The PDK used here is IHP SG13G2 with a modified .lib file: the timing, capacitance and power values were changed, while the .lef, .gds and wire RC files are unchanged. All results below are for the modified .lib, and differ from what the original PDK gives.

### src/rtl/vga_pixel_fetch_if.sv
// BRAM read port between the pixel fetcher (master) and the frame-buffer RAM (slave).
interface vga_pixel_fetch_if #(
    parameter int unsigned ADDR_W = 20
);
    logic [ADDR_W-1:0] bram_addr_o;
    logic              bram_rd_o;
    logic [7:0]        bram_dout_i;

    modport master (output bram_addr_o, output bram_rd_o, input bram_dout_i);
    modport slave  (input bram_addr_o, input bram_rd_o, output bram_dout_i);
endinterface

### src/rtl/vga_pixel_fetch.sv
// Double-buffered frame-buffer reader: turns the timing stage's per-pixel strobe into
// BRAM reads and realigns the returned bytes into the rgb stream.
module vga_pixel_fetch #(
    parameter int unsigned IMG_W     = 540,
    parameter int unsigned IMG_H     = 540,
    parameter int unsigned ADDR_W    = 20,
    parameter int unsigned BRAM_LAT  = 1,
    parameter int unsigned BUF1_BASE = 291600
) (
    input  logic                   clk_65,
    input  logic                   rst_n,
    input  logic                   vga_vs_i,
    input  logic                   bram_en_i,
    input  logic                   frame_done_i,
    vga_pixel_fetch_if.master      bram,
    output logic [7:0]             rgb_o,
    output logic                   rgb_valid_o,
    output logic                   rd_buf_o,
    output logic                   swap_ack_o,
    output logic                   ovf_err_o,
    output logic                   unf_err_o
);
    localparam int unsigned NPIX  = IMG_W * IMG_H;
    localparam int unsigned IDX_W = $clog2(NPIX + 1);

    localparam logic [0:0] WAIT_SOF = 1'b0;
    localparam logic [0:0] ACTIVE   = 1'b1;

    logic [0:0]          state_q, state_d;
    logic                vs_q, vs_d;
    logic [IDX_W-1:0]    pix_idx_q, pix_idx_d;
    logic                pend_q, pend_d;
    logic                rd_buf_q, rd_buf_d;
    logic                ack_q, ack_d;
    logic [ADDR_W-1:0]   addr_q, addr_d;
    logic                rd_q, rd_d;
    logic                ovf_q, ovf_d;
    logic                unf_q, unf_d;
    logic [BRAM_LAT-1:0] vld_q, vld_d;
    logic [7:0]          rgb_q, rgb_d;
    logic                rgb_vld_q, rgb_vld_d;
    logic                sof_c;

    assign sof_c = vs_q & ~vga_vs_i;

    always_comb begin
        state_d   = state_q;
        vs_d      = vga_vs_i;
        pix_idx_d = pix_idx_q;
        pend_d    = pend_q;
        rd_buf_d  = rd_buf_q;
        ack_d     = 1'b0;
        addr_d    = addr_q;
        rd_d      = 1'b0;
        ovf_d     = ovf_q;
        unf_d     = unf_q;
        vld_d     = BRAM_LAT'({vld_q, rd_q});
        rgb_vld_d = vld_q[BRAM_LAT-1];
        rgb_d     = vld_q[BRAM_LAT-1] ? bram.bram_dout_i : 8'd0;

        // Frame start wins over a coincident strobe; swap lands before the strobe's base is chosen.
        if (sof_c) begin
            state_d   = ACTIVE;
            pix_idx_d = '0;
            if (state_q == ACTIVE && pix_idx_q < IDX_W'(NPIX)) begin
                unf_d = 1'b1;
            end
            if (pend_q) begin
                rd_buf_d = ~rd_buf_q;
                pend_d   = 1'b0;
                ack_d    = 1'b1;
            end
        end

        // A request arriving on the SOF cycle waits for the next frame start.
        if (frame_done_i) begin
            pend_d = 1'b1;
        end

        if (state_d == ACTIVE && bram_en_i) begin
            if (pix_idx_d < IDX_W'(NPIX)) begin
                rd_d      = 1'b1;
                addr_d    = (rd_buf_d ? ADDR_W'(BUF1_BASE) : ADDR_W'(0)) + ADDR_W'(pix_idx_d);
                pix_idx_d = pix_idx_d + IDX_W'(1);
            end else begin
                ovf_d = 1'b1;
            end
        end
    end

    always_ff @(posedge clk_65) begin
        if (!rst_n) begin
            state_q   <= WAIT_SOF;
            vs_q      <= 1'b1;
            pix_idx_q <= '0;
            pend_q    <= 1'b0;
            rd_buf_q  <= 1'b0;
            ack_q     <= 1'b0;
            addr_q    <= '0;
            rd_q      <= 1'b0;
            ovf_q     <= 1'b0;
            unf_q     <= 1'b0;
            vld_q     <= '0;
            rgb_q     <= 8'd0;
            rgb_vld_q <= 1'b0;
        end else begin
            state_q   <= state_d;
            vs_q      <= vs_d;
            pix_idx_q <= pix_idx_d;
            pend_q    <= pend_d;
            rd_buf_q  <= rd_buf_d;
            ack_q     <= ack_d;
            addr_q    <= addr_d;
            rd_q      <= rd_d;
            ovf_q     <= ovf_d;
            unf_q     <= unf_d;
            vld_q     <= vld_d;
            rgb_q     <= rgb_d;
            rgb_vld_q <= rgb_vld_d;
        end
    end

    assign bram.bram_addr_o = addr_q;
    assign bram.bram_rd_o   = rd_q;
    assign rgb_o            = rgb_q;
    assign rgb_valid_o      = rgb_vld_q;
    assign rd_buf_o         = rd_buf_q;
    assign swap_ack_o       = ack_q;
    assign ovf_err_o        = ovf_q;
    assign unf_err_o        = unf_q;
endmodule

### src/flat_wrapper.sv
// flat-port wrapper written by rule: the top's interface ports become plain ports
module vga_pixel_fetch_flat 
#(
    parameter int unsigned IMG_W     = 540,
    parameter int unsigned IMG_H     = 540,
    parameter int unsigned ADDR_W    = 20,
    parameter int unsigned BRAM_LAT  = 1,
    parameter int unsigned BUF1_BASE = 291600
)
  (clk_65, rst_n, vga_vs_i, bram_en_i, frame_done_i, rgb_o, rgb_valid_o, rd_buf_o, swap_ack_o, ovf_err_o, unf_err_o, bram_bram_addr_o, bram_bram_rd_o, bram_bram_dout_i);
  vga_pixel_fetch_if #(.ADDR_W(ADDR_W)) bram_i ();
  input  logic clk_65;
  input  logic rst_n;
  input  logic vga_vs_i;
  input  logic bram_en_i;
  input  logic frame_done_i;
  output logic [7:0] rgb_o;
  output logic rgb_valid_o;
  output logic rd_buf_o;
  output logic swap_ack_o;
  output logic ovf_err_o;
  output logic unf_err_o;
  output wire logic [$bits(bram_i.bram_addr_o)-1:0] bram_bram_addr_o;
  output wire logic [$bits(bram_i.bram_rd_o)-1:0] bram_bram_rd_o;
  input wire logic [$bits(bram_i.bram_dout_i)-1:0] bram_bram_dout_i;
  assign bram_bram_addr_o = bram_i.bram_addr_o;
  assign bram_bram_rd_o = bram_i.bram_rd_o;
  assign bram_i.bram_dout_i = bram_bram_dout_i;
  vga_pixel_fetch #(.IMG_W(IMG_W), .IMG_H(IMG_H), .ADDR_W(ADDR_W), .BRAM_LAT(BRAM_LAT), .BUF1_BASE(BUF1_BASE)) u_core (.clk_65(clk_65), .rst_n(rst_n), .vga_vs_i(vga_vs_i), .bram_en_i(bram_en_i), .frame_done_i(frame_done_i), .bram(bram_i), .rgb_o(rgb_o), .rgb_valid_o(rgb_valid_o), .rd_buf_o(rd_buf_o), .swap_ack_o(swap_ack_o), .ovf_err_o(ovf_err_o), .unf_err_o(unf_err_o));
endmodule
### config.mk
export PLATFORM = ihp-sg13g2
export DESIGN_NAME = vga_pixel_fetch_flat
export DESIGN_NICKNAME = d
export VERILOG_FILES = /design/src/rtl/vga_pixel_fetch_if.sv /design/src/rtl/vga_pixel_fetch.sv /design/src/flat_wrapper.sv
export SDC_FILE = /design/constraint.sdc
export NUM_CORES = 1
export LEC_CHECK = 0
export BUFFER_PORTS_ARGS = -buffer_cell sg13g2_buf_4
export CAP_MARGIN = 15
export CORE_ASPECT_RATIO = 1.4
export CORE_UTILIZATION = 52
export CTS_BUF_LIST = sg13g2_buf_16
export DETAILED_ROUTE_END_ITERATION = 6
export GPL_ROUTABILITY_DRIVEN = 0
export GPL_TIMING_DRIVEN = 0
export LIB_FILES = /design/modified/sg13g2_stdcell_typ_1p20V_25C.lib
export PLACE_DENSITY = 0.87
export SETUP_SLACK_MARGIN = 0.4
export SYNTH_ARGS = -nofsm -noshare
export SYNTH_HDL_FRONTEND = slang
export SYNTH_SLANG_ARGS = --single-unit
export TNS_END_PERCENT = 1
### constraint.sdc
create_clock -name clk_65 -period 1.3 [get_ports clk_65]
set_clock_uncertainty 0.2 [all_clocks]
set_input_delay 0.26 -clock clk_65 [delete_from_list [all_inputs] [get_ports clk_65]]
set_output_delay 0.26 -clock clk_65 [all_outputs]
set_load 0.05 [all_outputs]
### ihp-sg13g2_excerpts/config.mk
# Some lines of ihp-sg13g2/config.mk
# The design's config.mk overrides what is set with ?=.
export DONT_USE_CELLS += \
sg13g2_lgcp_1 \
sg13g2_sighold \
sg13g2_slgcp_1 \
sg13g2_dfrbp_2
export CORE_MARGIN ?= 17.5
export PLACE_DENSITY ?= 0.65
export MIN_ROUTING_LAYER    ?= Metal2
export MAX_ROUTING_LAYER    ?= Metal5
### ihp-sg13g2_excerpts/tech.lef
# Some lines of ihp-sg13g2/lef/sg13g2_tech.lef
LAYER Metal2
  TYPE ROUTING ;
  DIRECTION VERTICAL ;
  PITCH 0.48 ;
  WIDTH 0.20 ;
END Metal2
LAYER Metal3
  TYPE ROUTING ;
  DIRECTION HORIZONTAL ;
  PITCH 0.42 ;
  WIDTH 0.20 ;
END Metal3
LAYER Metal4
  TYPE ROUTING ;
  DIRECTION VERTICAL ;
  PITCH 0.48 ;
  WIDTH 0.20 ;
END Metal4
LAYER Metal5
  TYPE ROUTING ;
  DIRECTION HORIZONTAL ;
  PITCH 0.42 ;
  WIDTH 0.20 ;
END Metal5
# Some lines of ihp-sg13g2/lef/sg13g2_stdcell.lef
SITE CoreSite
  CLASS CORE ;
  SIZE 0.48 BY 3.78 ;
END CoreSite
### ihp-sg13g2_excerpts/setRC.tcl
# Some lines of ihp-sg13g2/setRC.tcl
# kohm/um and pF/um, for estimates until the routed wires are extracted.
set_layer_rc -layer Metal2 -resistance 2.53519E-03 -capacitance 1.69121E-04
set_layer_rc -layer Metal3 -resistance 1.54329E-03 -capacitance 1.82832E-04
set_layer_rc -layer Metal4 -resistance 6.31424E-04 -capacitance 1.66454E-04
set_layer_rc -layer Metal5 -resistance 6.84051E-04 -capacitance 8.57431E-05
set_wire_rc -signal -resistance 2.07259E-03 -capacitance 1.73072E-04
set_wire_rc -clock -resistance 2.48603E-03 -capacitance 1.44812E-04
### ihp-sg13g2_excerpts/modified/cells.lib
/* modified .lib (not the original values) */
/* An excerpt, not the whole library; the values are the modified ones that the flow read. Cells:
   for some kinds of gate, the type with the most instances after synthesis of the first run. Some
   cells of the worst setup path after synthesis of the first run are included. Some of that path's
   arcs have their delay table, with only the index points near the path's slews and loads. Of an
   arc's conditions, only those that set its delay on the path are kept. The other tables are
   samples, cut to their first index points. Other cells, attributes and tables are omitted. */
/* /design/modified/sg13g2_stdcell_typ_1p20V_25C.lib (modified) */
library (sg13g2_stdcell_typ_1p20V_25C) {
  delay_model : table_lookup;
  capacitive_load_unit (1,pf);
  leakage_power_unit : "1pW";
  time_unit : "1ns";
  voltage_unit : "1V";
  nom_voltage : 1.2;
  power_lut_template (POWER_7x7ds1) {
    variable_1 : input_transition_time;
    variable_2 : total_output_net_capacitance;
  }
  lu_table_template (TIMING_DELAY_7x7ds1) {
    variable_1 : input_net_transition;
    variable_2 : total_output_net_capacitance;
  }
  power_lut_template (passive_POWER_7x1ds1) {
    variable_1 : input_transition_time;
  }
  cell (sg13g2_a21oi_1) {
    area : 9.072;
    cell_leakage_power : 115.622;
    pin (Y) {
      direction : "output";
      function : "!((A1*A2)+B1)";
      timing () {
        related_pin : "A2";
        timing_sense : negative_unate;
        timing_type : combinational;
        cell_rise (TIMING_DELAY_7x7ds1) {
          index_1 ("0.0186, 0.0966");
          index_2 ("0.001, 0.0234, 0.039");
          values ( \
            "0.0527477, 0.178993, 0.265726", \
            "0.0797995, 0.210852, 0.29772" \
          );
        }
      }
      internal_power () {
        related_pin : "B1";
        rise_power (POWER_7x7ds1) {
          index_1 ("0.0186, 0.0966, 0.174");
          index_2 ("0.001, 0.0234");
          values ( \
            "0.00213864, 0.00256534", \
            "0.00208195, 0.00232801", \
            "0.00222881, 0.00225501" \
          );
        }
      }
    }
    pin (A1) {
      direction : "input";
      capacitance : 0.00283308;
      rise_capacitance : 0.00280676;
      fall_capacitance : 0.0028594;
    }
    pin (A2) {
      direction : "input";
      capacitance : 0.00286652;
      rise_capacitance : 0.00291007;
      fall_capacitance : 0.00282297;
    }
    pin (B1) {
      direction : "input";
      capacitance : 0.00270559;
      rise_capacitance : 0.00277187;
      fall_capacitance : 0.00263932;
    }
  }
  cell (sg13g2_a221oi_1) {
    area : 14.5152;
    pin (Y) {
      direction : "output";
      function : "!((A1*A2)+(B1*B2)+C1)";
      timing () {
        related_pin : "B2";
        timing_sense : negative_unate;
        timing_type : combinational;
        when : "(A1 * !A2 * B1 * !C1)";
        cell_rise (TIMING_DELAY_7x7ds1) {
          index_1 ("0.0186, 0.0966, 0.174");
          index_2 ("0.001, 0.0234");
          values ( \
            "0.103043, 0.294624", \
            "0.130816, 0.324086", \
            "0.151189, 0.349767" \
          );
        }
      }
    }
    pin (A1) {
      direction : "input";
      capacitance : 0.00278856;
      rise_capacitance : 0.00276477;
      fall_capacitance : 0.00281234;
    }
    pin (A2) {
      direction : "input";
      capacitance : 0.00282232;
      rise_capacitance : 0.00286771;
      fall_capacitance : 0.00277694;
    }
    pin (B1) {
      direction : "input";
      capacitance : 0.00274906;
      rise_capacitance : 0.00274124;
      fall_capacitance : 0.00275688;
    }
    pin (B2) {
      direction : "input";
      capacitance : 0.00283935;
      rise_capacitance : 0.00290013;
      fall_capacitance : 0.00277858;
    }
    pin (C1) {
      direction : "input";
      capacitance : 0.00268455;
      rise_capacitance : 0.00275737;
      fall_capacitance : 0.00261172;
    }
  }
  cell (sg13g2_and2_1) {
    area : 9.072;
    cell_leakage_power : 129.353;
    pin (X) {
      direction : "output";
      function : "(A*B)";
      timing () {
        related_pin : "A";
        timing_sense : positive_unate;
        timing_type : combinational;
        cell_rise (TIMING_DELAY_7x7ds1) {
          index_1 ("0.0186, 0.0966, 0.174");
          index_2 ("0.001, 0.0234");
          values ( \
            "0.0411044, 0.0837508", \
            "0.0610621, 0.104312", \
            "0.0741588, 0.117921" \
          );
        }
      }
    }
    pin (A) {
      direction : "input";
      capacitance : 0.00264426;
      rise_capacitance : 0.00264614;
      fall_capacitance : 0.00264237;
    }
    pin (B) {
      direction : "input";
      capacitance : 0.00263756;
      rise_capacitance : 0.00269308;
      fall_capacitance : 0.00258205;
    }
  }
  cell (sg13g2_buf_1) {
    area : 7.2576;
    cell_leakage_power : 126.865;
    pin (X) {
      direction : "output";
      function : "A";
    }
    pin (A) {
      direction : "input";
      capacitance : 0.00258026;
      rise_capacitance : 0.00261371;
      fall_capacitance : 0.00254682;
    }
  }
  cell (sg13g2_buf_4) {
    area : 14.5152;
    pin (X) {
      direction : "output";
      function : "A";
      timing () {
        related_pin : "A";
        timing_sense : positive_unate;
        timing_type : combinational;
        cell_rise (TIMING_DELAY_7x7ds1) {
          index_1 ("0.0966, 0.174, 0.3294");
          index_2 ("0.001, 0.0936, 0.156");
          values ( \
            "0.131698, 0.221544, 0.272782", \
            "0.166221, 0.258961, 0.310001", \
            "0.217639, 0.316657, 0.366405" \
          );
        }
      }
    }
    pin (A) {
      direction : "input";
      capacitance : 0.00422045;
      rise_capacitance : 0.00439949;
      fall_capacitance : 0.00404143;
    }
  }
  cell (sg13g2_buf_8) {
    area : 23.5872;
    pin (X) {
      direction : "output";
      function : "A";
      timing () {
        related_pin : "A";
        timing_sense : positive_unate;
        timing_type : combinational;
        cell_rise (TIMING_DELAY_7x7ds1) {
          index_1 ("0.0186, 0.0966");
          index_2 ("0.001, 0.1872, 0.312");
          values ( \
            "0.0653684, 0.150592, 0.201916", \
            "0.109604, 0.196203, 0.247353" \
          );
        }
      }
    }
    pin (A) {
      direction : "input";
      capacitance : 0.00976499;
      rise_capacitance : 0.00992809;
      fall_capacitance : 0.0096019;
    }
  }
  cell (sg13g2_dfrbpq_1) {
    area : 48.9888;
    cell_leakage_power : 627.935;
    pin (Q) {
      direction : "output";
      function : "IQ";
      timing () {
        related_pin : "CLK";
        timing_sense : non_unate;
        timing_type : rising_edge;
        cell_rise (TIMING_DELAY_7x7ds1) {
          index_1 ("0.0186, 0.0966, 0.174");
          index_2 ("0.001, 0.0234");
          values ( \
            "0.107855, 0.152874", \
            "0.133779, 0.179194", \
            "0.151491, 0.196822" \
          );
        }
      }
    }
    pin (CLK) {
      direction : "input";
      capacitance : 0.00252041;
      rise_capacitance : 0.00270211;
      fall_capacitance : 0.00230842;
      internal_power () {
        rise_power (passive_POWER_7x1ds1) {
          index_1 ("0.0186, 0.0966");
          values ( \
            "0.00806416, 0.00778216" \
          );
        }
      }
    }
    pin (D) {
      direction : "input";
      capacitance : 0.00129185;
      rise_capacitance : 0.00128267;
      fall_capacitance : 0.00130105;
    }
    pin (RESET_B) {
      direction : "input";
      capacitance : 0.00462886;
      rise_capacitance : 0.0046379;
      fall_capacitance : 0.00462133;
    }
    ff (IQ,IQN) {
      clear : "RESET_B'";
      clocked_on : "CLK";
      next_state : "D";
    }
  }
  cell (sg13g2_inv_1) {
    area : 5.4432;
    cell_leakage_power : 55.4428;
    pin (Y) {
      direction : "output";
      function : "!(A)";
      timing () {
        related_pin : "A";
        timing_sense : negative_unate;
        timing_type : combinational;
        cell_rise (TIMING_DELAY_7x7ds1) {
          index_1 ("0.0186, 0.0966, 0.174");
          index_2 ("0.001, 0.0234");
          values ( \
            "0.0129558, 0.053485", \
            "0.025095, 0.0802488", \
            "0.0311594, 0.101449" \
          );
        }
      }
    }
    pin (A) {
      direction : "input";
      capacitance : 0.0030395;
      rise_capacitance : 0.00309435;
      fall_capacitance : 0.00298465;
    }
  }
  cell (sg13g2_mux2_1) {
    area : 18.144;
    cell_leakage_power : 192.144;
    pin (X) {
      direction : "output";
      function : "(!S*A0)+(S*A1)";
      timing () {
        related_pin : "A0";
        timing_sense : positive_unate;
        timing_type : combinational;
        cell_rise (TIMING_DELAY_7x7ds1) {
          index_1 ("0.0186, 0.0966, 0.174");
          index_2 ("0.001, 0.0234, 0.039");
          values ( \
            "0.0489904, 0.092782, 0.120308", \
            "0.0710123, 0.11501, 0.142596", \
            "0.0859981, 0.13055, 0.158224" \
          );
        }
      }
    }
    pin (A0) {
      direction : "input";
      capacitance : 0.00339227;
      rise_capacitance : 0.00344407;
      fall_capacitance : 0.00334046;
    }
    pin (A1) {
      direction : "input";
      capacitance : 0.00351922;
      rise_capacitance : 0.00357082;
      fall_capacitance : 0.00346763;
    }
    pin (S) {
      direction : "input";
      capacitance : 0.00616138;
      rise_capacitance : 0.00621784;
      fall_capacitance : 0.00610492;
    }
  }
  cell (sg13g2_nand3_1) {
    area : 9.072;
    cell_leakage_power : 85.4411;
    pin (Y) {
      direction : "output";
      function : "!(A*B*C)";
      internal_power () {
        related_pin : "C";
        rise_power (POWER_7x7ds1) {
          index_1 ("0.0186, 0.0966");
          index_2 ("0.001, 0.0234");
          values ( \
            "0.00204897, 0.00205935", \
            "0.001864, 0.0019664" \
          );
        }
      }
    }
    pin (A) {
      direction : "input";
      capacitance : 0.0024478;
      rise_capacitance : 0.00247838;
      fall_capacitance : 0.00241723;
    }
    pin (B) {
      direction : "input";
      capacitance : 0.00255807;
      rise_capacitance : 0.00264767;
      fall_capacitance : 0.00246846;
    }
    pin (C) {
      direction : "input";
      capacitance : 0.00253229;
      rise_capacitance : 0.00263521;
      fall_capacitance : 0.00242938;
    }
  }
  cell (sg13g2_nand4_1) {
    area : 10.8864;
    pin (Y) {
      direction : "output";
      function : "!(A*B*C*D)";
      timing () {
        related_pin : "B";
        timing_sense : negative_unate;
        timing_type : combinational;
        cell_fall (TIMING_DELAY_7x7ds1) {
          index_1 ("0.0186, 0.0966");
          index_2 ("0.001, 0.0234, 0.039");
          values ( \
            "0.0769211, 0.269134, 0.401255", \
            "0.104873, 0.303723, 0.436492" \
          );
        }
      }
    }
    pin (A) {
      direction : "input";
      capacitance : 0.00244038;
      rise_capacitance : 0.0024671;
      fall_capacitance : 0.00241364;
    }
    pin (B) {
      direction : "input";
      capacitance : 0.00255879;
      rise_capacitance : 0.00264093;
      fall_capacitance : 0.00247664;
    }
    pin (C) {
      direction : "input";
      capacitance : 0.00257471;
      rise_capacitance : 0.00266766;
      fall_capacitance : 0.00248176;
    }
    pin (D) {
      direction : "input";
      capacitance : 0.00254944;
      rise_capacitance : 0.00265308;
      fall_capacitance : 0.00244581;
    }
  }
  cell (sg13g2_nor2_1) {
    area : 7.2576;
    cell_leakage_power : 72.1434;
    pin (Y) {
      direction : "output";
      function : "!(A+B)";
      timing () {
        related_pin : "B";
        timing_sense : negative_unate;
        timing_type : combinational;
        cell_fall (TIMING_DELAY_7x7ds1) {
          index_1 ("0.0186, 0.0966");
          index_2 ("0.001, 0.0234");
          values ( \
            "0.0223775, 0.0752154", \
            "0.0440604, 0.122177" \
          );
        }
      }
    }
    pin (A) {
      direction : "input";
      capacitance : 0.0026758;
      rise_capacitance : 0.00265072;
      fall_capacitance : 0.00270088;
    }
    pin (B) {
      direction : "input";
      capacitance : 0.00256877;
      rise_capacitance : 0.00263364;
      fall_capacitance : 0.0025039;
    }
  }
  cell (sg13g2_nor2b_2) {
    area : 12.7008;
    pin (Y) {
      direction : "output";
      function : "!(A+!B_N)";
      timing () {
        related_pin : "A";
        timing_sense : negative_unate;
        timing_type : combinational;
        cell_rise (TIMING_DELAY_7x7ds1) {
          index_1 ("0.0186, 0.0966, 0.174");
          index_2 ("0.001, 0.0468");
          values ( \
            "0.0313363, 0.170256", \
            "0.0523314, 0.206288", \
            "0.0629373, 0.240538" \
          );
        }
      }
    }
    pin (A) {
      direction : "input";
      capacitance : 0.00499105;
      rise_capacitance : 0.00512862;
      fall_capacitance : 0.00485349;
    }
    pin (B_N) {
      direction : "input";
      capacitance : 0.00235881;
      rise_capacitance : 0.00239802;
      fall_capacitance : 0.00231961;
    }
  }
  cell (sg13g2_o21ai_1) {
    area : 9.072;
    cell_leakage_power : 150.702;
    pin (Y) {
      direction : "output";
      function : "!((A1+A2)*B1)";
      timing () {
        related_pin : "A1";
        timing_sense : negative_unate;
        timing_type : combinational;
        cell_rise (TIMING_DELAY_7x7ds1) {
          index_1 ("0.0186, 0.0966, 0.174");
          index_2 ("0.001, 0.0234");
          values ( \
            "0.0507995, 0.169957", \
            "0.0724647, 0.194584", \
            "0.0865518, 0.215661" \
          );
        }
      }
    }
    pin (A1) {
      direction : "input";
      capacitance : 0.00370871;
      rise_capacitance : 0.0038106;
      fall_capacitance : 0.00360681;
    }
    pin (A2) {
      direction : "input";
      capacitance : 0.00367466;
      rise_capacitance : 0.00388029;
      fall_capacitance : 0.00346903;
    }
    pin (B1) {
      direction : "input";
      capacitance : 0.00353059;
      rise_capacitance : 0.00362958;
      fall_capacitance : 0.0034316;
    }
  }
  cell (sg13g2_or3_1) {
    area : 12.7008;
    cell_leakage_power : 86.5653;
    pin (X) {
      direction : "output";
      function : "(A+B+C)";
      timing () {
        related_pin : "A";
        timing_sense : positive_unate;
        timing_type : combinational;
        cell_rise (TIMING_DELAY_7x7ds1) {
          index_1 ("0.0186, 0.0966");
          index_2 ("0.001, 0.0234");
          values ( \
            "0.0445439, 0.0912159", \
            "0.072755, 0.119699" \
          );
        }
      }
    }
    pin (A) {
      direction : "input";
      capacitance : 0.0025164;
      rise_capacitance : 0.00252667;
      fall_capacitance : 0.00250615;
    }
    pin (B) {
      direction : "input";
      capacitance : 0.0024518;
      rise_capacitance : 0.00248745;
      fall_capacitance : 0.00241615;
    }
    pin (C) {
      direction : "input";
      capacitance : 0.00233099;
      rise_capacitance : 0.00242441;
      fall_capacitance : 0.00223758;
    }
  }
  cell (sg13g2_tiehi) {
    area : 7.2576;
    cell_leakage_power : 83.0345;
    pin (L_HI) {
      direction : "output";
      function : "1";
    }
  }
  cell (sg13g2_xnor2_1) {
    area : 14.5152;
    cell_leakage_power : 186.976;
    pin (Y) {
      direction : "output";
      function : "!(A^B)";
      timing () {
        related_pin : "A";
        timing_sense : non_unate;
        timing_type : combinational;
        cell_rise (TIMING_DELAY_7x7ds1) {
          index_1 ("0.0186, 0.0966");
          index_2 ("0.001, 0.0234, 0.039");
          values ( \
            "0.0386212, 0.132355, 0.196206", \
            "0.0581758, 0.155194, 0.219304" \
          );
        }
      }
    }
    pin (A) {
      direction : "input";
      capacitance : 0.00494718;
      rise_capacitance : 0.00497638;
      fall_capacitance : 0.00491797;
    }
    pin (B) {
      direction : "input";
      capacitance : 0.00447771;
      rise_capacitance : 0.00449646;
      fall_capacitance : 0.00445897;
    }
  }
}
Results with the modified .lib:
* Use of the excerpt's cells after synthesis of the first run
** Instances and area
- dfrbpq_1 :: number 57, area of all instances 2792.4 sq um
- a21oi_1 :: number 41, area of all instances 372.0 sq um
- nand3_1 :: number 30, area of all instances 272.2 sq um
- nor2_1 :: number 25, area of all instances 181.4 sq um
- o21ai_1 :: number 23, area of all instances 208.7 sq um
- inv_1 :: number 21, area of all instances 114.3 sq um
- and2_1 :: number 17, area of all instances 154.2 sq um
- buf_1 :: number 11, area of all instances 79.8 sq um
- xnor2_1 :: number 9, area of all instances 130.6 sq um
- mux2_1 :: number 6, area of all instances 108.9 sq um
- buf_8 :: number 5, area of all instances 117.9 sq um
- a221oi_1 :: number 5, area of all instances 72.6 sq um
- nand4_1 :: number 5, area of all instances 54.4 sq um
- buf_4 :: number 2, area of all instances 29.0 sq um
- or3_1 :: number 2, area of all instances 25.4 sq um
- nor2b_2 :: number 1, area of all instances 12.7 sq um
- tiehi :: number 1, area of all instances 7.3 sq um
- other types (13) :: number 90, area of all instances 919.9 sq um
- all cells :: number 351, area of all instances 5653.7 sq um

* Cell delays on the worst setup path before layout of the first run
No wires, ideal clock.
** Launch
- Path type :: in2reg
- Arrival at the input port :: 0.2600 ns
** Arcs
- nor2b_2 :: pins A to Y, edges fall to rise, slew at the input 0.0000 ns, fanout 1, load 0.0099 pF, cell delay 0.0527 ns
- buf_8 :: pins A to X, edges rise to rise, slew at the input 0.0608 ns, fanout 7, load 0.0208 pF, cell delay 0.0985 ns
- nor2_1 :: pins B to Y, edges rise to fall, slew at the input 0.0303 ns, fanout 4, load 0.0108 pF, cell delay 0.0504 ns
- a221oi_1 :: pins B2 to Y, edges fall to rise, slew at the input 0.0462 ns, fanout 1, load 0.0044 pF, cell delay 0.1420 ns
- buf_4 :: pins A to X, edges rise to rise, slew at the input 0.1204 ns, fanout 9, load 0.0549 pF, cell delay 0.1951 ns
- buf_8 :: pins A to X, edges rise to rise, slew at the input 0.0853 ns, fanout 10, load 0.0213 pF, cell delay 0.1126 ns
- nand4_1 :: pins B to Y, edges rise to fall, slew at the input 0.0318 ns, fanout 1, load 0.0028 pF, cell delay 0.0974 ns
- a21oi_1 :: pins A2 to Y, edges fall to rise, slew at the input 0.0794 ns, fanout 1, load 0.0013 pF, cell delay 0.0755 ns
** At the end point
- Arrival :: 1.0842 ns
- Required time :: 1.0132 ns
- Slack :: -0.0710 ns

Results with the modified .lib:
==> results_dict.tcl, run 1 <==
set metrics [dict create \
    final_core_utilization_pct 82.3 \
    slew_headroom_pct 81.9 \
    post_route_cells_drive_above_1_share_pct 26.1 \
    worst_path_most_repeated_cell "sg13g2_buf_8" \
    syn-mean-instance-area_um2 16.1 \
    post_synth_inst_count 351 \
    syn_area_mm2 0.00565 \
    clock_power_share_pct 54.9 \
    detailedPlacementHpwl_um 9490 \
    rsz0062_at_grt "yes" \
    place_area_mm2 0.00689 \
    hold_buffers 10 \
    synth_top_cell_area_share_pct 49.4 \
    htreeDepth 4 \
    crit_slowest_cell "sg13g2_buf_4" \
    number_of_core_rows 32 \
    fp.coreArea_mm2 0.0106 \
    intPower_uw 4070 \
    antenna_violating_nets_post_route 0 \
    cts_num_sinks 57 \
    fin_cells 521 \
    comb_power_share_pct 9.9 \
    status "finished with violations" \
    clk_path_buf_depth 2 \
    switchingPower_uw 1050 \
    synth_area_leaders "sg13g2_dfrbpq_1, sg13g2_a21oi_1, sg13g2_nand3_1" \
    final_nets 529 \
    route.detailed.drc 0 \
    route.vias.total 3621 \
    post-route-worst-setup-slack_ns -0.280 \
    fp.dieArea_mm2 0.0195 \
    wl_per_cell_um 34.2 \
    floorplan.initialDensity_pct 53.2 \
    wl_metal4_um 3210 \
    cts_made_buffers 17 \
    hold_depth 1 \
    route.detailed.vias_per_inst 6.95 \
    yosysWarningCount 1 \
    chipHeight_um 158 \
    routedLengthmetal2_um 8660 \
    final-setup-viol-count 40 \
    diodes 0 \
    drt_pre_antenna_iters 5 \
    regToRegEndpoint "u_core.bram.bram_addr_o[9]$_SDFFE_PN0P_" \
    detail_route.iter0.violations 473 \
    p_per_area_mw_per_mm2 586 \
    place_inst 474 \
    worst_ir_drop_vdd_v 0.00506 \
    sequentialPowerShare_pct 35.2 \
    cts_tree "built" \
    cell_chosen_for_the_clock_root "sg13g2_buf_16" \
    nWellTaps 0 \
    grt_usage_pct 10.8 \
    crit_path_max_incr_delay_ns 0.18 \
    worst_hold_startpoint "u_core.bram.bram_rd_o$_SDFF_PN0_" \
    critical_path_peak_fanout 8 \
    violations_in_the_final_reports "fanout limit, setup timing" \
    ff2ff_path_depth 10 \
    path_clk_slew_ns 0.03 \
    worstPathCellList "nor2b_2 -> buf_8 -> nor2_2 -> a221oi_1 -> buf_4 -> buf_16 -> buf_8 -> buf_8 -> nand4_1 -> nor2b_1" \
    critical_path_class "flip-flop to flip-flop" \
    finalWorstPathRequiredPeriod_ns 1.58 \
    achievable-frequency_mhz 633 \
    synth.ff_latch_count 57 \
    timing_worst_slew_pin_value_ns 0.454 \
    antenna_violations_before_repair 0 \
    critPathLaunchType "flip-flop" \
    syn2layout_area_growth_pct 54.7 \
    end_kind "flip-flop" \
    totalPowerFinal_uw 5120 \
    timing.critical_path.required_ns 1.29 \
    post-synth-top-count-cell "sg13g2_dfrbpq_1" \
    final_hold_viol_count 0 \
    data_arrival_at_the_endpoint_of_the_critical_path_ns 1.57 \
    hp-class "flip-flop to flip-flop" \
    wl_metal3_um 5830 \
    postLayoutCellArea_mm2 0.00875 \
    clk-insertion-delay-late_ns 0.27 \
    switching_share_pct 20.5 \
    ys_dominant_reg_cell "sg13g2_dfrbpq_1" \
    r2r_slack_ns -0.28 \
    grt.overflow.total 0 \
    synth_commonest_cells "sg13g2_dfrbpq_1, sg13g2_a21oi_1, sg13g2_nand3_1, sg13g2_nand2_1, sg13g2_nor2_1" \
    drt-total-wl_um 17800 \
    placement.io_buffers 46 \
    yosysSeqAreaShare_pct 49.4 \
    timing.final.max_slew_violations 0 \
    leakage_uw 0.285 \
    fp.dieW_um 123 \
    fanout_violations 1 \
    first_global_vias 3261 \
    max_cap_violations 0 \
    design.portCount 47 \
    netlist-cell-type-count 30 \
    final_min_period_over_clock_period_pct 122 \
    yosys.area.top_type "sg13g2_dfrbpq_1" \
    min_delay_worst_endpoint "u_core.rgb_vld_d$_SDFF_PN0_" \
    rr_startpoint "u_core.vs_q$_SDFF_PN1_" \
    whs_ns 0.00471 \
    grt_max_degree 17 \
    grt_pass1_wl_um 22800 \
]
==> power groups by stage <==
| stage | Sequential, µW | Clock [µW] | Combinational (µW) |
|---|---|---|---|
| finish | 1800 | 2810 | 507 |
| global route | 1810 | 2900 | 529 |
| CTS | 1800 | 2780 | 447 |
| detailed placement | 1810 | 0 | 337 |
| global placement | 1810 | 0 | 310 |
| floorplan | 1850 | 0 | 151 |
==> per-stage QoR <==
step	setup WS [ns]	setup TNS (ns)
floorplan	-0.0441	-1.27
global placement	-0.424	-13.01
detailed placement	-0.866	-29.92
CTS	-0.201	-5.26
global route	-0.355	-10.28
finish	-0.280	-7.11
==> worst max-delay path by stage <==
stage	end	from	cells after the start
finish	u_core.bram.bram_addr_o[9]$_SDFFE_PN0P_	u_core.vs_q$_SDFF_PN1_	10
global route	u_core.pix_idx_q[12]$_SDFF_PN0_	u_core.vs_q$_SDFF_PN1_	10
CTS	u_core.bram.bram_addr_o[0]$_SDFFE_PN0P_	u_core.pix_idx_q[4]$_SDFF_PN0_	10
detailed placement	u_core.pix_idx_q[0]$_SDFF_PN0_	vga_vs_i	10
global placement	u_core.pix_idx_q[3]$_SDFF_PN0_	vga_vs_i	6
floorplan	u_core.bram.bram_addr_o[9]$_SDFFE_PN0P_	vga_vs_i	7
==> kinds of logic (layout without fill, tap and decap cells) <==
| kind of cell | Yosys count | after routing | synth area share [%] |
|---|---|---|---|
| simple gates | 145 | 145 | 23.1 |
| compound gates | 89 | 89 | 16.0 |
| flops | 57 | 57 | 49.4 |
| buf+inv | 41 | 155 | 6.35 |
| xor+xnor | 12 | 12 | 3.08 |
| mux | 6 | 6 | 1.93 |
| other cells | 1 | 57 | 0.128 |
==> sequential cells by signal (all words and copies together), names as in the netlist <==
| register | cells |
|---|---|
| u_core.bram.bram_addr_o | 20 |
| u_core.rgb_valid_o | 1 |
| u_core.ovf_err_o | 1 |
| u_core.rgb_vld_d | 1 |
| u_core.rgb_o | 8 |
| u_core.bram.bram_rd_o | 1 |
| u_core.pend_q | 1 |
| u_core.state_q | 1 |
| u_core.pix_idx_q | 19 |
| u_core.rd_buf_o | 1 |
| u_core.vs_q | 1 |
| u_core.unf_err_o | 1 |
| u_core.swap_ack_o | 1 |
==> cell type report <==
cell class	count	area [µm²]
Clock inverter	7	38.1
Tie cell	57	414
Timing Repair Buffer	90	1650
Inverter	21	114
Clock buffer	17	771
Buffer	20	336
Multi-Input combinational cell	252	2580
Fill cell	302	1880
Sequential cell	57	2840
==> cell usage in the layout, fill, tap and decap left out, types with 9 or more instances in the layout <==
master,synthesis,layout
sg13g2_tiehi,1,57
sg13g2_a21oi_1,41,39
sg13g2_buf_8,5,34
sg13g2_dfrbpq_1,57,31
sg13g2_nand3_1,30,30
sg13g2_inv_1,21,28
sg13g2_buf_4,2,26
sg13g2_buf_16,0,26
sg13g2_dfrbpq_2,0,26
sg13g2_buf_1,11,25
sg13g2_nor2_1,25,23
sg13g2_nand2_1,25,23
sg13g2_o21ai_1,23,23
sg13g2_a21o_1,20,18
sg13g2_and2_1,17,17
sg13g2_nand2b_1,12,10
sg13g2_dlygate4sd3_1,0,10
sg13g2_xnor2_1,9,9
==> metal layers <==
layer	part of all wire [%]	track usage [%]
Metal3	33	12.1
Metal5	0.75	0
Metal2	49	32.2
Metal4	18	2.61
==> worst max-delay path, delay by kind of cell (launching register included) <==
| family | cells | cell delay, ns |
|---|---|---|
| AOI/OAI and AO/OA | 1 | 0.15 |
| DFF | 1 | 0.14 |
| and+or+nand+nor | 4 | 0.43 |
| buffers and inverters | 5 | 0.57 |
==> what timing repair did <==
item / in CTS / in global routing
pin swaps: 40 / 10
setup buffers: 13 / 0
resized for setup: 93 / 25
endpoints found under the setup margin: 82 / 82
hold endpoints to repair: 12 / 1
No activity file was read; power rests on OpenSTA's default activity.
==> run 2, diff against run 1 <==
Settings changed: GPL_TIMING_DRIVEN 0 to 1.
Results with the modified .lib:
==> run 2 against run 1 <==
  * The run still ends with fanout limit, setup timing unresolved
  * Register-to-register slack improved by 0.04 ns
  * Via count grew 6.6%
  * Power hardly changed
  * Combinational power is 4.3% lower
  * Largest power group unchanged
  * Highest routed layer unchanged
==> results_dict.tcl, run 2 (synthesis results as in run 1) <==
set metrics [dict create \
    final_min_period_over_clock_period_pct 119 \
    route.detailed.vias_per_inst 7.06 \
    drt_pre_antenna_iters 5 \
    final_cell_mix "sg13g2_tiehi, sg13g2_buf_1, sg13g2_buf_8, sg13g2_a21oi_1, sg13g2_dfrbpq_2" \
    critPathLaunchType "flip-flop" \
    path_clk_slew_ns 0.03 \
    fp.dieArea_mm2 0.0195 \
    p_per_area_mw_per_mm2 579 \
    cts_tree "built" \
    route.vias.total 3861 \
    drt-total-wl_um 19500 \
    clk-insertion-delay-late_ns 0.27 \
    end_kind "flip-flop" \
    wl_per_cell_um 35.7 \
    nWellTaps 0 \
    rsz0062_at_grt "yes" \
    most_common_cell_after_layout_fill_and_taps_aside "sg13g2_tiehi" \
    status "finished with violations" \
    number_of_core_rows 32 \
    fin_tns_setup_ns -6.15 \
    critical_path_class "flip-flop to flip-flop" \
    placement.io_buffers 46 \
    fp.coreArea_mm2 0.0106 \
    floorplan.initialDensity_pct 53.2 \
    post_route_cells_drive_above_1_share_pct 27.6 \
    worstSetupStartpoint "u_core.pix_idx_q[4]$_SDFF_PN0_" \
    syn2layout_area_growth_pct 56.4 \
    cts_made_buffers 17 \
    route.detailed.drc 0 \
    antenna_violating_nets_post_route 0 \
    antenna_violations_before_repair 0 \
    chipHeight_um 158 \
    final_hold_viol_count 0 \
    diodes 0 \
    design.portCount 47 \
    post-route-worst-setup-slack_ns -0.243 \
    slew_headroom_pct 87.1 \
    fp.dieW_um 123 \
    fanout_violations 1 \
    data_arrival_at_the_endpoint_of_the_critical_path_ns 1.51 \
    largest_register_ffs 20 \
    grt_max_degree 17 \
    finalWorstPathRequiredPeriod_ns 1.54 \
    achievable-frequency_mhz 648 \
    place_area_mm2 0.00716 \
    violations_in_the_final_reports "fanout limit, setup timing" \
    detailedPlacementHpwl_um 9480 \
    timing.critical_path.required_ns 1.27 \
    critical_path_peak_fanout 5 \
    clk_path_buf_depth 2 \
    max_cap_violations 0 \
    detail_route.iter0.violations 544 \
    htreeDepth 4 \
    grt_pass1_wl_um 26500 \
    hp-class "flip-flop to flip-flop" \
    final-setup-viol-count 40 \
    first_global_vias 3485 \
    cell_chosen_for_the_clock_root "sg13g2_buf_16" \
    worst_ir_drop_vdd_v 0.00649 \
    timing.final.max_slew_violations 0 \
    final_nets 555 \
    timing_worst_slew_pin_value_ns 0.323 \
    leakage_uw 0.277 \
    grt_usage_pct 12.8 \
    cts_num_sinks 57 \
    rr_startpoint "u_core.pix_idx_q[4]$_SDFF_PN0_" \
    grt.overflow.total 0 \
    postLayoutCellArea_mm2 0.00884 \
    worst_hold_startpoint "u_core.bram.bram_rd_o$_SDFF_PN0_" \
]
-- run 2: changes by cell type in the layout (fill, tap and decap cells not counted), sizes merged --
cell  delta
buf     +26
-- run 2: final timing paths --
| path | depth (start not counted) | to | slack (ns) |
|---|---|---|---|
| setup / recovery | 6 | u_core.bram.bram_addr_o[12]$_SDFFE_PN0P_ | -0.24 |
| hold / removal | 1 | u_core.rgb_vld_d$_SDFF_PN0_ | 0.005 |
| setup reg to reg | 6 | u_core.bram.bram_addr_o[12]$_SDFFE_PN0P_ | -0.24 |
| hold reg to reg | 1 | u_core.rgb_vld_d$_SDFF_PN0_ | 0.005 |
-- run 2: routing by layer --
metal	global-route usage [%]	routed length [µm]	vias up	part of all wire (%)
Metal1	-	-	1591	-
Metal2	37.6	8980	1795	46
Metal3	13.8	6370	451	33
Metal4	4.34	4110	24	21
Metal5	0	76	-	0.39
-- run 2: through the flow --
step           utilization (%)  std cells  setup slack [ns]  total power [µW]  hold slack [ns]
4_1_cts                   81.1        546           -0.0906              4990          -0.0116
5_1_grt                   83.2        547            -0.304              5220           0.0101
2_1_floorplan                -        407           -0.0441              2000           0.0238
3_3_place_gp              67.3        511            -0.229              2120          -0.0207
6_report                  83.2        547            -0.243              5120          0.00472
3_5_place_dp              67.4        512            -0.431              2130          -0.0114
-- run 2: repair_timing --
action	in CTS	in global routing
hold buffers	10	0
endpoints found under the hold margin	11	0
endpoints found under the setup margin	79	80
setup buffers	0	1
resized for setup	81	35
pin swaps	35	9
-- run 2: layout make-up --
type / instances / area [µm²]
inverters: 21 / 114
clock buffers: 17 / 771
flip-flops and latches: 57 / 2850
clock inverters: 7 / 38.1
tie cells: 57 / 414
repair buffers: 136 / 2010
fillers: 288 / 1790
multi-input cells: 252 / 2640
-- run 2: power breakdown --
group          internal (µW)  total [µW]  switching [µW]
Sequential              1780        1820            36.9
Clock                   2050        2820             771
Combinational            230         485             255
Total                   4060        5120            1060
-- run 2: critical path: stages (launching register included) --
cell and delay (ns):
sg13g2_dfrbpq_1 0.14, sg13g2_buf_1 0.16, sg13g2_nand4_1 0.30, sg13g2_a21oi_1 0.25, sg13g2_nor3_1 0.13, sg13g2_o21ai_1 0.14, sg13g2_a21oi_1 0.13
==> run 3, diff against run 2 <==
Settings changed: CORE_UTILIZATION 52 to 37, PLACE_DENSITY 0.87 to 0.67.
Results with the modified .lib:
==> run 3 against run 2 <==
  * The run ends with hold timing, fanout limit, setup timing unresolved
  * Worst setup slack better by 0.096 ns
  * Routed wire length fell by 38%
  * Power decreased by 3.5%
  * Die area up 30%
  * Global-route usage is 5.8 points lower
  * Sequential share of layout area is 0.69 points higher
  * Sequential power hardly changed
  * Non-clock buffer count is 10 higher
  * Via count is 20% lower
  * Count of clock-buffer cells in the layout unchanged
  * Maximum frequency rose by 6.6%
  * First-iteration DRC count decreased by 52%
  * Largest power group unchanged
==> results_dict.tcl, run 3 (synthesis results as in run 1) <==
set metrics [dict create \
    status "finished with violations" \
    violations_in_the_final_reports "hold timing, fanout limit, setup timing" \
    placement.io_buffers 46 \
    wl_metal4_um 654 \
    route.detailed.drc 0 \
    diodes 0 \
    timing.final.max_slew_violations 0 \
    worstSetupStartpoint "u_core.pix_idx_q[5]$_SDFF_PN0_" \
    final_hold_viol_count 2 \
    end_kind "flip-flop" \
    final_cell_mix "sg13g2_buf_1, sg13g2_tiehi, sg13g2_a21oi_1, sg13g2_buf_8" \
    detail_route.iter0.violations 259 \
    intPower_uw 4010 \
    slew_headroom_pct 90.4 \
    clock_power_share_pct 55.5 \
    grt_pass1_wl_um 19900 \
    fp.dieW_um 139 \
    fanout_violations 1 \
    filler_cell_count 806 \
    timing.critical_path.required_ns 1.28 \
    leakage_uw 0.628 \
    htreeDepth 4 \
    antenna_violating_nets_post_route 0 \
    rr_startpoint "u_core.pix_idx_q[5]$_SDFF_PN0_" \
    crit_path_max_incr_delay_ns 0.23 \
    critical_path_class "flip-flop to flip-flop" \
    data_arrival_at_the_endpoint_of_the_critical_path_ns 1.42 \
    most_common_cell_after_layout_fill_and_taps_aside "sg13g2_buf_1" \
    cp_num_buf_inv 3 \
    cell_chosen_for_the_clock_root "sg13g2_buf_16" \
    cts_num_sinks 57 \
    first_global_vias 3065 \
    syn2layout_area_growth_pct 52.7 \
    grt.overflow.total 0 \
    fp.dieArea_mm2 0.0253 \
    p_per_area_mw_per_mm2 572 \
    route.vias.total 3076 \
    critical_path_peak_fanout 8 \
    cts_made_buffers 17 \
    number_of_core_rows 38 \
    largest_register_ffs 20 \
    grt_max_degree 17 \
    final_min_period_over_clock_period_pct 111 \
    final-setup-viol-count 36 \
    place_area_mm2 0.00717 \
    clk-insertion-delay-late_ns 0.27 \
    hp-class "flip-flop to flip-flop" \
    antenna_violations_before_repair 0 \
    final_core_utilization_pct 57.7 \
    grt_usage_pct 7.07 \
    detailedPlacementHpwl_um 9460 \
    fin_cells 557 \
    sequentialPowerShare_pct 36.5 \
    switchingPower_uw 926 \
    clk_path_buf_depth 2 \
    cpLargestDelayFamily "buffers and inverters" \
    crit_slowest_cell "sg13g2_buf_4" \
    rsz0062_at_grt "yes" \
    final_nets 565 \
    seqCellArea_mm2 0.00284 \
    post-route-worst-setup-slack_ns -0.147 \
    worstPathCellList "nor4_2 -> o21ai_1 -> a221oi_1 -> buf_4 -> buf_8 -> buf_1 -> nand2b_1 -> a21oi_1" \
    achievable-frequency_mhz 691 \
    fp.coreArea_mm2 0.0150 \
    path_clk_slew_ns 0.03 \
    nWellTaps 0 \
    drt-total-wl_um 12200 \
    max_cap_violations 0 \
    route.detailed.vias_per_inst 5.52 \
    hold_buffers 10 \
    critPathLaunchType "flip-flop" \
    timing_worst_slew_pin_value_ns 0.242 \
    multi_input_comb_area_mm2 0.00256 \
    post_route_cells_drive_above_1_share_pct 22.3 \
    switching_share_pct 18.7 \
    comb_power_share_pct 7.9 \
    design.portCount 47 \
    cts_tree "built" \
    chipHeight_um 181 \
    routedLengthmetal2_um 7000 \
    whs_ns -0.0192 \
    floorplan.initialDensity_pct 37.8 \
    place_inst 518 \
    fin_tns_setup_ns -3.14 \
    drt_pre_antenna_iters 4 \
    wl_per_cell_um 21.8 \
    wl_metal3_um 4490 \
    worst_hold_startpoint "u_core.rgb_vld_d$_SDFF_PN0_" \
    finalWorstPathRequiredPeriod_ns 1.45 \
    postLayoutCellArea_mm2 0.00863 \
    worst_ir_drop_vdd_v 0.0134 \
]
[run 3: changes by cell type in the layout (fill, tap and decap cells not counted), moves of 5 or more]
cell            delta
sg13g2_buf_1      +16
sg13g2_nor2_2      -5
sg13g2_a21oi_2     -6
sg13g2_a21oi_1     +6
sg13g2_nor2_1      +5
[run 3: worst paths after layout]
kind                                                  end  slack [ns]  cells after the start
setup / recovery  u_core.bram.bram_addr_o[4]$_SDFFE_PN0P_       -0.15                      8
hold / removal              u_core.rgb_valid_o$_SDFF_PN0_       -0.02                      1
setup reg to reg  u_core.bram.bram_addr_o[4]$_SDFFE_PN0P_       -0.15                      8
hold reg to reg             u_core.rgb_valid_o$_SDFF_PN0_       -0.02                      1
[run 3: cell type report]
class                   instances  share of cell area [%]
clock buffers                  17                    8.93
repair buffers                146                    22.0
tie cells                      57                    4.79
multi-input cells             252                    29.6
clock inverters                 7                   0.441
flip-flops and latches         57                    32.9
inverters                      21                    1.32
[run 3: power groups by stage]
stage	logic (µW)	registers (µW)	clock network, µW
3_3_place_gp	314	1800	0
3_5_place_dp	318	1810	0
4_1_cts	381	1810	2800
5_1_grt	425	1810	2890
2_1_floorplan	151	1850	0
6_report	391	1810	2740
[run 3: metrics by stage]
stage          hold slack, ns  power, µW  setup WS [ns]
2_1_floorplan          0.0238       2000        -0.0441
3_3_place_gp          -0.0255       2120         -0.321
3_5_place_dp          -0.0202       2120         -0.380
4_1_cts               -0.0135       4980        -0.0797
5_1_grt               -0.0120       5120         -0.235
6_report              -0.0192       4940         -0.147
[run 3: timing repair]
item / CTS / global route
pin swaps: 8 / 3
setup buffers: 3 / 2
setup endpoints to repair: 78 / 80
endpoints found under the hold margin: 13 / 2
resized for setup: 73 / 6
[run 3: layer usage]
metal | share of wire (%) | GRT usage [%] | vias up
Metal4 | 5.4 | 0.0905 | 2
Metal1 | - | - | 1620
Metal2 | 58 | 20.0 | 1350
Metal5 | 0.17 | 0 | -
Metal3 | 37 | 9.43 | 104
